[config.mk]
export PLATFORM = ihp-sg13g2
export DESIGN_NAME = eth_crc32_byte
export DESIGN_NICKNAME = d
export VERILOG_FILES = /design/src/rtl/eth_pkg.sv /design/src/rtl/eth_crc32_byte.sv
export SDC_FILE = /design/constraint.sdc
export NUM_CORES = 1
export LEC_CHECK = 0
export ABC_AREA = 1
export BUFFER_PORTS_ARGS = -buffer_cell sg13g2_buf_2
export CORE_AREA = 20 20 83 86
export DETAILED_ROUTE_END_ITERATION = 6
export DIE_AREA = 0 0 103 106
export PLACE_DENSITY = 0.73
export SYNTH_ARGS = -nofsm -noshare
export SYNTH_HDL_FRONTEND = slang
export SYNTH_SLANG_ARGS = --single-unit
[constraint.sdc]
create_clock -name vclk -period 4.2
set_clock_uncertainty 0.2 [all_clocks]
set_input_delay 0.42 -clock vclk [all_inputs]
set_output_delay 0.42 -clock vclk [all_outputs]
set_load 0.02 [all_outputs]
[src/rtl/eth_pkg.sv]
// Shared Ethernet receive/transmit definitions.
// Holds the CRC-32 constants, default frame length limits, the broadcast
// address and the receive state encoding used by eth_rx_fcs_chk.
package eth_pkg;

  // Reflected CRC-32 (IEEE 802.3).
  localparam logic [31:0] CRC_POLY    = 32'hEDB88320;
  localparam logic [31:0] CRC_INIT    = 32'hFFFFFFFF;
  // Register value left after running the CRC over data plus a correct FCS.
  localparam logic [31:0] CRC_RESIDUE = 32'hDEBB20E3;

  // Frame length limits, destination address through FCS inclusive.
  localparam int MIN_LEN_DEF = 64;
  localparam int MAX_LEN_DEF = 1518;

  // Frame length counter ceiling (11-bit counter).
  localparam logic [10:0] LEN_SAT = 11'h7FF;

  localparam logic [47:0] BCAST_ADDR = 48'hFFFF_FFFF_FFFF;

  typedef enum logic {
    IDLE  = 1'b0,
    FRAME = 1'b1
  } state_t;

  typedef struct packed {
    logic crc;
    logic runt;
    logic giant;
    logic abort;
    logic addr;
  } errFlags_t;

endpackage

[src/rtl/eth_crc32_byte.sv]
// Combinational single-byte step of the reflected Ethernet CRC-32.
//   CrcIn  : current CRC register
//   DataIn : byte, first-transmitted bit in bit 0
//   CrcOut : CRC register after absorbing DataIn
// Shared by the receive checker and the transmit FCS generator.
module eth_crc32_byte
  import eth_pkg::*;
(
  input  logic [31:0] CrcIn,
  input  logic [7:0]  DataIn,
  output logic [31:0] CrcOut
);

  always_comb begin
    CrcOut = CrcIn;
    for (int i = 0; i < 8; i++) begin
      if (CrcOut[0] ^ DataIn[i])
        CrcOut = (CrcOut >> 1) ^ CRC_POLY;
      else
        CrcOut = CrcOut >> 1;
    end
  end

endmodule

[ihp-sg13g2_excerpts/config.mk]
# Some lines of ihp-sg13g2/config.mk
# A value set with ?= is a default, which the design's own settings replace.
export DONT_USE_CELLS += \
sg13g2_lgcp_1 \
sg13g2_sighold \
sg13g2_slgcp_1 \
sg13g2_dfrbp_2
export CORE_MARGIN ?= 17.5
export PLACE_DENSITY ?= 0.65
export MIN_ROUTING_LAYER    ?= Metal2
export MAX_ROUTING_LAYER    ?= Metal5
[ihp-sg13g2_excerpts/tech.lef]
# Some lines of ihp-sg13g2/lef/sg13g2_tech.lef
LAYER Metal1
  TYPE ROUTING ;
  DIRECTION HORIZONTAL ;
  PITCH 0.42 ;
  WIDTH 0.16 ;
END Metal1
LAYER Metal2
  TYPE ROUTING ;
  DIRECTION VERTICAL ;
  PITCH 0.48 ;
  WIDTH 0.20 ;
END Metal2
LAYER Metal3
  TYPE ROUTING ;
  DIRECTION HORIZONTAL ;
  PITCH 0.42 ;
  WIDTH 0.20 ;
END Metal3
LAYER Metal4
  TYPE ROUTING ;
  DIRECTION VERTICAL ;
  PITCH 0.48 ;
  WIDTH 0.20 ;
END Metal4
LAYER Metal5
  TYPE ROUTING ;
  DIRECTION HORIZONTAL ;
  PITCH 0.42 ;
  WIDTH 0.20 ;
END Metal5
# Some lines of ihp-sg13g2/lef/sg13g2_stdcell.lef
SITE CoreSite
  CLASS CORE ;
  SIZE 0.48 BY 3.78 ;
END CoreSite
[ihp-sg13g2_excerpts/setRC.tcl]
# Some lines of ihp-sg13g2/setRC.tcl
# Resistance in kohm and capacitance in pF, per um of wire. Final timing uses extracted values instead.
set_layer_rc -layer Metal2 -resistance 2.53519E-03 -capacitance 1.69121E-04
set_layer_rc -layer Metal3 -resistance 1.54329E-03 -capacitance 1.82832E-04
set_layer_rc -layer Metal4 -resistance 6.31424E-04 -capacitance 1.66454E-04
set_layer_rc -layer Metal5 -resistance 6.84051E-04 -capacitance 8.57431E-05
set_wire_rc -signal -resistance 2.07259E-03 -capacitance 1.73072E-04
set_wire_rc -clock -resistance 2.48603E-03 -capacitance 1.44812E-04
[ihp-sg13g2_excerpts/cells.lib]
/* Parts of the Liberty data used for synthesis and timing (excerpt, values as in the source). It
   holds, for a selection of cell families, the type with the most instances after synthesis of run
   1. Some cells of the worst setup path after layout of run 1 are included. Some of that path's
   arcs have their delay table, with only the index points near the path's slews and loads. Other
   cells, attributes and tables are omitted. */
/* ihp-sg13g2/lib/sg13g2_stdcell_typ_1p20V_25C.lib */
library (sg13g2_stdcell_typ_1p20V_25C) {
  delay_model : table_lookup;
  capacitive_load_unit (1,pf);
  leakage_power_unit : "1pW";
  time_unit : "1ns";
  voltage_unit : "1V";
  nom_temperature : 25;
  nom_voltage : 1.2;
  operating_conditions (sg13g2_stdcell_typ_1p20V_25C) {
    process : 1;
    temperature : 25;
    voltage : 1.2;
  }
  lu_table_template (TIMING_DELAY_7x7ds1) {
    variable_1 : input_net_transition;
    variable_2 : total_output_net_capacitance;
  }
  cell (sg13g2_buf_2) {
    area : 9.072;
    pin (X) {
      direction : "output";
      function : "A";
      timing () {
        related_pin : "A";
        timing_sense : positive_unate;
        timing_type : combinational;
        cell_rise (TIMING_DELAY_7x7ds1) {
          index_1 ("0.0186, 0.0966");
          index_2 ("0.001, 0.0468");
          values ( \
            "0.0560683, 0.126202", \
            "0.0935084, 0.164723" \
          );
        }
        cell_fall (TIMING_DELAY_7x7ds1) {
          index_1 ("0.0186, 0.0966");
          index_2 ("0.001, 0.0468, 0.078");
          values ( \
            "0.0610477, 0.122568, 0.157706", \
            "0.0973287, 0.160149, 0.195372" \
          );
        }
      }
    }
    pin (A) {
      direction : "input";
      capacitance : 0.00261926;
      rise_capacitance : 0.002663;
      fall_capacitance : 0.00257552;
    }
  }
  cell (sg13g2_inv_1) {
    area : 5.4432;
    cell_leakage_power : 63.0032;
    pin (Y) {
      direction : "output";
      function : "!(A)";
    }
    pin (A) {
      direction : "input";
      capacitance : 0.00286745;
      rise_capacitance : 0.0029192;
      fall_capacitance : 0.00281571;
    }
  }
  cell (sg13g2_nand2_1) {
    area : 7.2576;
    cell_leakage_power : 81.2456;
    pin (Y) {
      direction : "output";
      function : "!(A*B)";
    }
    pin (A) {
      direction : "input";
      capacitance : 0.00288593;
      rise_capacitance : 0.00292764;
      fall_capacitance : 0.00284422;
    }
    pin (B) {
      direction : "input";
      capacitance : 0.00297812;
      rise_capacitance : 0.00309603;
      fall_capacitance : 0.0028602;
    }
  }
  cell (sg13g2_nand2_2) {
    area : 10.8864;
    pin (Y) {
      direction : "output";
      function : "!(A*B)";
      timing () {
        related_pin : "B";
        timing_sense : negative_unate;
        timing_type : combinational;
        cell_rise (TIMING_DELAY_7x7ds1) {
          index_1 ("0.0966, 0.174, 0.3294");
          index_2 ("0.001, 0.0468, 0.078");
          values ( \
            "0.0487727, 0.133504, 0.17829", \
            "0.0611994, 0.168046, 0.21761", \
            "0.0776601, 0.22231, 0.28416" \
          );
        }
      }
    }
    pin (A) {
      direction : "input";
      capacitance : 0.00559162;
      rise_capacitance : 0.00568422;
      fall_capacitance : 0.00549903;
    }
    pin (B) {
      direction : "input";
      capacitance : 0.00571313;
      rise_capacitance : 0.00595231;
      fall_capacitance : 0.00547395;
    }
  }
  cell (sg13g2_xnor2_1) {
    area : 14.5152;
    cell_leakage_power : 194.767;
    pin (Y) {
      direction : "output";
      function : "!(A^B)";
      timing () {
        related_pin : "A";
        timing_sense : non_unate;
        timing_type : combinational;
        cell_rise (TIMING_DELAY_7x7ds1) {
          index_1 ("0.0186, 0.0966, 0.174, 0.3294, 0.6408");
          index_2 ("0.001, 0.0234, 0.039, 0.0648");
          values ( \
            "0.0543961, 0.186415, 0.276347, 0.425112", \
            "0.0819378, 0.218583, 0.308879, 0.457737", \
            "0.0990472, 0.246367, 0.337443, 0.486359", \
            "0.12188, 0.295512, 0.392438, 0.544284", \
            "0.150674, 0.374493, 0.486539, 0.652652" \
          );
        }
      }
    }
    pin (A) {
      direction : "input";
      capacitance : 0.00562179;
      rise_capacitance : 0.00565498;
      fall_capacitance : 0.0055886;
    }
    pin (B) {
      direction : "input";
      capacitance : 0.00508831;
      rise_capacitance : 0.00510961;
      fall_capacitance : 0.00506701;
    }
  }
}
## Word-level counts from Yosys, hierarchy flattened

Cells that the tools add are included.

| word-level totals | value |
|---|---|
| register bits after elaboration | 0 |
| input bits | 40 |
| output and inout port bits | 32 |
| word-level logic and storage cells | 24 |

| cells by class | value |
|---|---|
| muxes and demuxes | 8 |
| bitwise gates (word level) | 16 |

Operators with widths:

| operator | number |
|---|---|
| $mux 32 | 8 |
| $not 13->14 | 8 |
| $xor 1x1->1 | 8 |

## Depth between registers and ports, before layout

Gate-level depths: netlist of run 1.

| depth | value |
|---|---|
| depth in word-level cells | 16 |
| depth in mapped cells | 9 |
| gate-level depth less buffers | 9 |

## Worst setup path after synthesis of run 1

No wires, ideal clock.

| timing | value |
|---|---|
| path kind | in2out |
| from | in CrcIn[1] |
| to | out CrcOut[20] |
| arrival | 1456 ps |
| data required time | 3580 ps |
| path slack | 2124 ps |
| cell stages on the path | 8 |
| buffers on the path | 0 |
| path through | xnor2_1 -> xnor2_1 -> nand2_1 -> nand2_2 -> nand2_1 -> nand2_1 -> nand2_1 -> nand2_1 |

| on the way | value |
|---|---|
| word-level cells in the longest chain between the ends | 13 |
| elaborated cells on any way between the ends | 14 |
| classes of those cells | 8 x mux; 6 x bitwise |

RTL lines:

| what | line | source |
|---|---|---|
| start, declared | eth_crc32_byte.sv:9 | `input logic [31:0] CrcIn,` |
| $mux 32 (*) | eth_crc32_byte.sv:17 | `if (CrcOut[0] ^ DataIn[i])` |
| $xor 1x1->1 (*) | eth_crc32_byte.sv:17 |  |
| $mux 32 (*) (2 in series) | eth_crc32_byte.sv:17 |  |
| $not 13->14 (no source line) | n/a |  |
| $mux 32 (*) | eth_crc32_byte.sv:17 |  |
| $not 13->14 (no source line) | n/a |  |
| $mux 32 (*) (2 in series) | eth_crc32_byte.sv:17 |  |
| $not 13->14 (no source line) | n/a |  |
| $mux 32 (*) | eth_crc32_byte.sv:17 |  |
| $not 13->14 (no source line) | n/a |  |
| $mux 32 (*) | eth_crc32_byte.sv:17 |  |
| end, declared | eth_crc32_byte.sv:11 | `output logic [31:0] CrcOut` |

Every way passes the cells marked *; elsewhere a longest branch is shown, timed or not.

## Worst setup path in the final report of run 1

| timing | value |
|---|---|
| from | in CrcIn[0] |
| to | out CrcOut[19] |

| on the way | value |
|---|---|
| word-level cells in the longest chain between the ends | 14 |
| elaborated cells on any way between the ends | 15 |
| classes of those cells | 8 x mux; 7 x bitwise |

RTL lines:

| what | line |
|---|---|
| $xor 1x1->1 (*) | eth_crc32_byte.sv:17 |
| $mux 32 (*) (2 in series) | eth_crc32_byte.sv:17 |
| $not 13->14 (no source line) | n/a |
| $mux 32 (*) | eth_crc32_byte.sv:17 |
| $not 13->14 (no source line) | n/a |
| $mux 32 (*) (2 in series) | eth_crc32_byte.sv:17 |
| $not 13->14 (no source line) | n/a |
| $mux 32 (*) | eth_crc32_byte.sv:17 |
| $not 13->14 (no source line) | n/a |
| $mux 32 (*) | eth_crc32_byte.sv:17 |
| $not 13->14 (no source line) | n/a |
| $mux 32 (*) | eth_crc32_byte.sv:17 |

Marks and branches as above.

## Cells and area after synthesis of run 1, for the excerpt's cell types

Instances and area:

| library cell | number | area of all instances (um^2) |
|---|---|---|
| xnor2_1 | 55 | 798.3 |
| nand2_1 | 19 | 137.9 |
| inv_1 | 7 | 38.1 |
| nand2_2 | 6 | 65.3 |
| types not in the excerpt (4) | 25 | 304.8 |
| all cells | 112 | 1344.5 |

## Worst setup path after layout of run 1, arc by arc

With extracted wires. A load is pins plus wire; the timer also models wire resistance, so a delay can differ from the table's value at that load.

| launch | value |
|---|---|
| path kind | in2out |
| arrival at the input port | 0.4200 ns |

Arcs:

| library cell | arc | edges | input wire delay (ns) | input slew (ns) | fanout | output load (pF) | cell delay (ns) |
|---|---|---|---|---|---|---|---|
| buf_2 | A to X | fall to fall | 0.0001 | 0.0001 | 2 | 0.0134 | 0.0690 |
| xnor2_1 | A to Y | fall to rise | 0.0001 | 0.0321 | 7 | 0.0556 | 0.3775 |
| xnor2_1 | A to Y | rise to rise | 0.0008 | 0.4734 | 3 | 0.0203 | 0.3048 |
| nand2_2 | A to Y | rise to fall | 0.0001 | 0.2472 | 4 | 0.0174 | 0.1267 |
| nand2_2 | B to Y | fall to rise | 0.0002 | 0.0969 | 6 | 0.0350 | 0.1115 |
| nand2_2 | A to Y | rise to fall | 0.0003 | 0.1034 | 2 | 0.0097 | 0.0732 |
| nand2_2 | A to Y | fall to rise | 0.0000 | 0.0581 | 2 | 0.0074 | 0.0408 |
| nand2_1 | A to Y | rise to fall | 0.0001 | 0.0486 | 1 | 0.0042 | 0.0532 |
| nand2_1 | A to Y | fall to rise | 0.0000 | 0.0402 | 1 | 0.0034 | 0.0359 |
| buf_2 | A to X | rise to rise | 0.0000 | 0.0361 | 1 | 0.0259 | 0.1026 |

| end of the path | value |
|---|---|
| arrival | 1.7173 ns |
| data required time | 3.5800 ns |
| path slack | 1.8627 ns |

==> results_dict.tcl, run 1 <==
set metrics [dict create \
    powerSeq_w 0 \
    cap_violations 0 \
    finalWorstSetupSlack_ps 1860 \
    status "complete, no violations" \
    p_int_w 0.000130 \
    antenna_found_initial 0 \
    switching_share_pct 57.7 \
    worst_slew_pin_slew_ps 473 \
    p_sw_w 0.000177 \
    syn_inst 112 \
    vias 836 \
    portBuffers 72 \
    rsz0062_at_grt "no" \
    nNetsFinal 226 \
    place_congestion 0.617 \
    initial_core_util_pct 35.6 \
    power_frac_comb_pct 100.0 \
    drive_above_1_share_pct 42.9 \
    wl_per_cell_um 22.6 \
    ir_drop_v 0.00159 \
    top_power_group "combinational cells" \
    wirelength_mm 4.16 \
    cts_resized 0 \
    min_period_ps 2340 \
    ys_top_cells_by_area "xnor2_1, xor2_1, nand2_1, nand3_1, nand2_2" \
    max_freq_mhz 428 \
    grtUsageTotal_pct 5.03 \
    seq_area_frac_synth_pct 0 \
    diodes 0 \
    yosysTopAreaCell "xnor2_1" \
    min_path_type "input pin to output pin" \
    rows 16 \
    powerDensity_nw_per_um2 154 \
    seq_power_share_pct 0 \
    post-cts-setup-buffers 0 \
    syn-num-nets 152 \
    cts_hold_buf 0 \
    netlist-cell-type-count 8 \
    netlist_area_um2 1340 \
    dr.first_iter.drc_count 25 \
    grt_max_degree 9 \
    syn2layout_area_growth_pct 48.6 \
    start_kind "input pin" \
    fin_util_pct 52.9 \
    avgSynthCellArea_um2 12.0 \
    dieArea_um2 10900 \
    ff_latch_area_um2 0 \
    yosys_warnings 0 \
    ant_nets 0 \
    viasPerCell 4.54 \
    report.final.slew_viol_count 0 \
    setup_tns_ps 0 \
    p_comb_w 0.000307 \
    synth_top_area_share_pct 59.4 \
    finalHoldViolations 0 \
    final.period_utilization_pct 55.6 \
    arrival_ps 1720 \
    dp_hpwl_mm 3.85 \
    overflow 0 \
    worstPathRequired_ps 3580 \
    p_leak_nw 122 \
    grt_pass1_wl_mm 6.03 \
    setup_viol 0 \
    design.seq.count 0 \
    worstSetupEndpointType "output pin" \
    nWellTaps 0 \
    criticalPathCategory "input pin to output pin" \
    core_um2 3770 \
    nClkBuffers 0 \
    fillers 239 \
    die_height_um 106 \
    post-place-ws_ps 1850 \
    grt_pass1_vias 866 \
    drt_pre_antenna_iters 4 \
    drv_fanout 0 \
    slew_headroom_pct 81.1 \
    die-width_um 103 \
    io_pins 72 \
    cp_max_fo 7 \
    drc_errors 0 \
]
-- layout make-up --
type	count	area, um^2	share of cell area [%]
repair buffers	72	653	32.7
multi-input cells	104	1300	65.0
inverters	8	45.4	2.27
-- final timing paths --
check      start  cells past startpoint  slack (ps)         end
max     CrcIn[0]                     10        1860  CrcOut[19]
min    CrcIn[19]                      3         860  CrcOut[11]
-- worst max-delay path, stage by stage --
cell,delay [ps]
buf_2,70
xnor2_1,380
xnor2_1,300
nand2_2,130
nand2_2,110
nand2_2,70
nand2_2,40
nand2_1,50
nand2_1,40
buf_2,100
-- layout by cell type, fill, tap and decap left out, drive strengths merged --
cell type,instances
xor2,14
inv,8
buf,72
nand2,25
nand3b,1
nand3,9
xnor2,55
-- synth_stat cells (all sizes together) --
master	instances
xor2	14
nand3	9
inv	8
xnor2	55
nand3b	1
nand2	25
-- power by group through the flow --
stage	logic [W]	registers (W)	clock network, W
global route	0.000330	0	0
CTS	0.000312	0	0
detailed placement	0.000311	0	0
global placement	0.000308	0	0
floorplan	0.000193	0	0
-- metal layers --
layer	up-vias	track usage (%)	routed length, um
Metal3	0	7.54	1750
Metal5	-	0	0
Metal4	0	0	0
Metal1	486	-	-
Metal2	350	13.5	2410
-- kinds of logic (layout without fill, tap and decap cells) --
kind of cell | after synthesis | in the layout | synth area share (%)
simple gates | 35 | 35 | 22.1
xor+xnor | 69 | 69 | 74.5
buf+inv | 8 | 80 | 3.37
-- stage by stage --
| stage | total power, W | hold WS, ps | cells | cell area, um^2 |
|---|---|---|---|---|
| 3_3_place_gp | 0.000308 | 846 | 184 | 2000 |
| 6_report | 0.000307 | 858 | 184 | 2000 |
| 4_1_cts | 0.000312 | 860 | 184 | 2000 |
| 2_1_floorplan | 0.000193 | 756 | 112 | 1340 |
| 5_1_grt | 0.000330 | 865 | 184 | 2000 |
| 3_5_place_dp | 0.000311 | 857 | 184 | 2000 |
No activity file was read; power rests on OpenSTA's default activity.
==> run 2, diff against run 1 <==
--- a/config.mk
+++ b/config.mk
@@ -5,12 +5,12 @@
 export SDC_FILE = /design/constraint.sdc
 export NUM_CORES = 1
 export LEC_CHECK = 0
-export ABC_AREA = 1
+export ABC_AREA = 0
 export BUFFER_PORTS_ARGS = -buffer_cell sg13g2_buf_2
 export CORE_AREA = 20 20 83 86
 export DETAILED_ROUTE_END_ITERATION = 6
 export DIE_AREA = 0 0 103 106
-export PLACE_DENSITY = 0.73
+export PLACE_DENSITY = 0.66
 export SYNTH_ARGS = -nofsm -noshare
 export SYNTH_HDL_FRONTEND = slang
 export SYNTH_SLANG_ARGS = --single-unit
==> constraint.sdc (replaced) <==
create_clock -name vclk -period 1.95
set_clock_uncertainty 0.2 [all_clocks]
set_input_delay 0.195 -clock vclk [all_inputs]
set_output_delay 0.195 -clock vclk [all_outputs]
set_load 0.02 [all_outputs]
==> run 2 against run 1 <==
- flip-flop and latch count unchanged
- die area unchanged
- critical path depth down 3
- critical path type unchanged
- largest cell class unchanged
==> results_dict.tcl, run 2 <==
set metrics [dict create \
    status "complete, no violations" \
    drv_fanout 0 \
    seq_power_share_pct 0 \
    dp_hpwl_mm 3.56 \
    cts_hold_buf 0 \
    powerSeq_w 0 \
    seq_area_frac_synth_pct 0 \
    stdcell_area_um2 1750 \
    hold_ws_ps 402 \
    netlist_area_um2 1020 \
    fin_util_pct 46.3 \
    grt_pass1_wl_mm 5.31 \
    ys_top_cells_by_area "xnor2_1, xor2_1, inv_1" \
    finalHoldViolations 0 \
    min_path_type "input pin to output pin" \
    cpMaxStageDelayCell "xnor2_1" \
    hold_path_depth 3 \
    p_comb_w 0.000691 \
    dr.first_iter.drc_count 8 \
    setup_tns_ps 0 \
    syn_inst 71 \
    die-width_um 103 \
    p_int_w 0.000304 \
    slew_headroom_pct 87.9 \
    worst_slew_pin_slew_ps 303 \
    rows 16 \
    ys_top_cells_by_count "xnor2_1, xor2_1, inv_1" \
    core_um2 3770 \
    yosysTopAreaCell "xnor2_1" \
    syn2layout_area_growth_pct 71.0 \
    grtUsageTotal_pct 4.48 \
    path_common_cell "xnor2_1" \
    synth_top_area_share_pct 90.9 \
    power_w 0.000691 \
    die_height_um 106 \
    fillers 255 \
    final.period_utilization_pct 88.1 \
    portBuffers 72 \
    viasPerCell 4.17 \
    syn-num-nets 111 \
    start_kind "input pin" \
    rsz0062_at_grt "no" \
    dieArea_um2 10900 \
    place_congestion 0.593 \
    grt_pass1_vias 746 \
    yosys_warnings 0 \
    synth_most_common_cell "xnor2_1" \
    powerDensity_nw_per_um2 396 \
    drive_above_1_share_pct 47.1 \
    top_power_group "combinational cells" \
    vias 638 \
    nNetsFinal 195 \
    avgSynthCellArea_um2 14.4 \
    critPathTopFamily "XOR/XNOR gates" \
    max_freq_mhz 582 \
    worstSetupEndpointType "output pin" \
    antenna_found_initial 0 \
    cp_max_fo 4 \
    drc_errors 0 \
    cap_violations 0 \
    cts_resized 0 \
    ant_nets 0 \
    layout_commonest_cell "buf_2" \
    post-cts-setup-buffers 0 \
    layout_common_cells "buf_2, xnor2_1, buf_1" \
    switching_share_pct 56.0 \
    grt_max_degree 6 \
    wl_per_cell_um 24.2 \
    diodes 0 \
    power_frac_comb_pct 100.0 \
    design.seq.count 0 \
    wirelength_mm 3.70 \
    drt_pre_antenna_iters 2 \
    p_sw_w 0.000387 \
    min_period_ps 1720 \
    slowest_delay_ps 240 \
    placed_cell_area_um2 1750 \
    overflow 0 \
    netlist-cell-type-count 3 \
    setup_viol 0 \
    worstPathRequired_ps 1550 \
    crit_cells 7 \
    path_cells "buf_2 -> xnor2_1 -> xnor2_1 -> xnor2_1 -> xnor2_1 -> xnor2_1 -> buf_2" \
    report.final.slew_viol_count 0 \
    nClkBuffers 0 \
    criticalPathCategory "input pin to output pin" \
    path_buf_inv 2 \
    io_pins 72 \
    ir_drop_v 0.00244 \
    initial_core_util_pct 27.1 \
    p_leak_nw 136 \
    nWellTaps 0 \
    arrival_ps 1320 \
    ff_latch_area_um2 0 \
]
run 2: cell count changes in the layout (fill, tap and decap cells not counted):
cell      previous run  this run
buf_1                0        10
inv_1                7         1
inv_2                1         0
nand2_1             19         0
nand2_2              6         0
nand3_1              9         0
nand3b_1             1         0
xnor2_1             55        64
xor2_1              14         6
run 2: kinds of logic (layout without fill, tap and decap cells):
| family | count (synthesis) | in the layout | synth area share, % |
|---|---|---|---|
| buffers and inverters | 1 | 83 | 0.533 |
| xor gates and xnor gates | 70 | 70 | 99.5 |
run 2: power groups by stage:
stage	clock, W	combinational, W	sequential [W]
4_1_cts	0	0.000709	0
5_1_grt	0	0.000748	0
2_1_floorplan	0	0.000420	0
3_3_place_gp	0	0.000697	0
3_5_place_dp	0	0.000707	0
run 2: area by class of cell:
class              instances  area [um^2]  share of cell area, %
multi-input cells         70         1020                   58.2
repair buffers            82          726                   41.5
inverters                  1         5.44                  0.312
run 2: final timing paths:
kind | start | endpoint | slack [ps]
worst max-delay path | CrcIn[3] | CrcOut[23] | 230
worst min-delay path | CrcIn[12] | CrcOut[4] | 400
run 2: worst min-delay path: cells and delay by family:
family	cells	cell delay, ps
buffers and inverters	2	160
xor gates and xnor gates	1	60
run 2: layer usage:
metal	track usage, %	routed length, um	up-vias
Metal2	11.5	2010	255
Metal3	7.08	1690	2
Metal1	-	-	381
Metal4	0	5	0
Metal5	0	0	-
run 2: metrics by stage:
stage	cells	setup WS, ps
2_1_floorplan	71	6.70
3_5_place_dp	153	200
5_1_grt	153	96.8
6_report	153	233
4_1_cts	153	195
3_3_place_gp	153	249
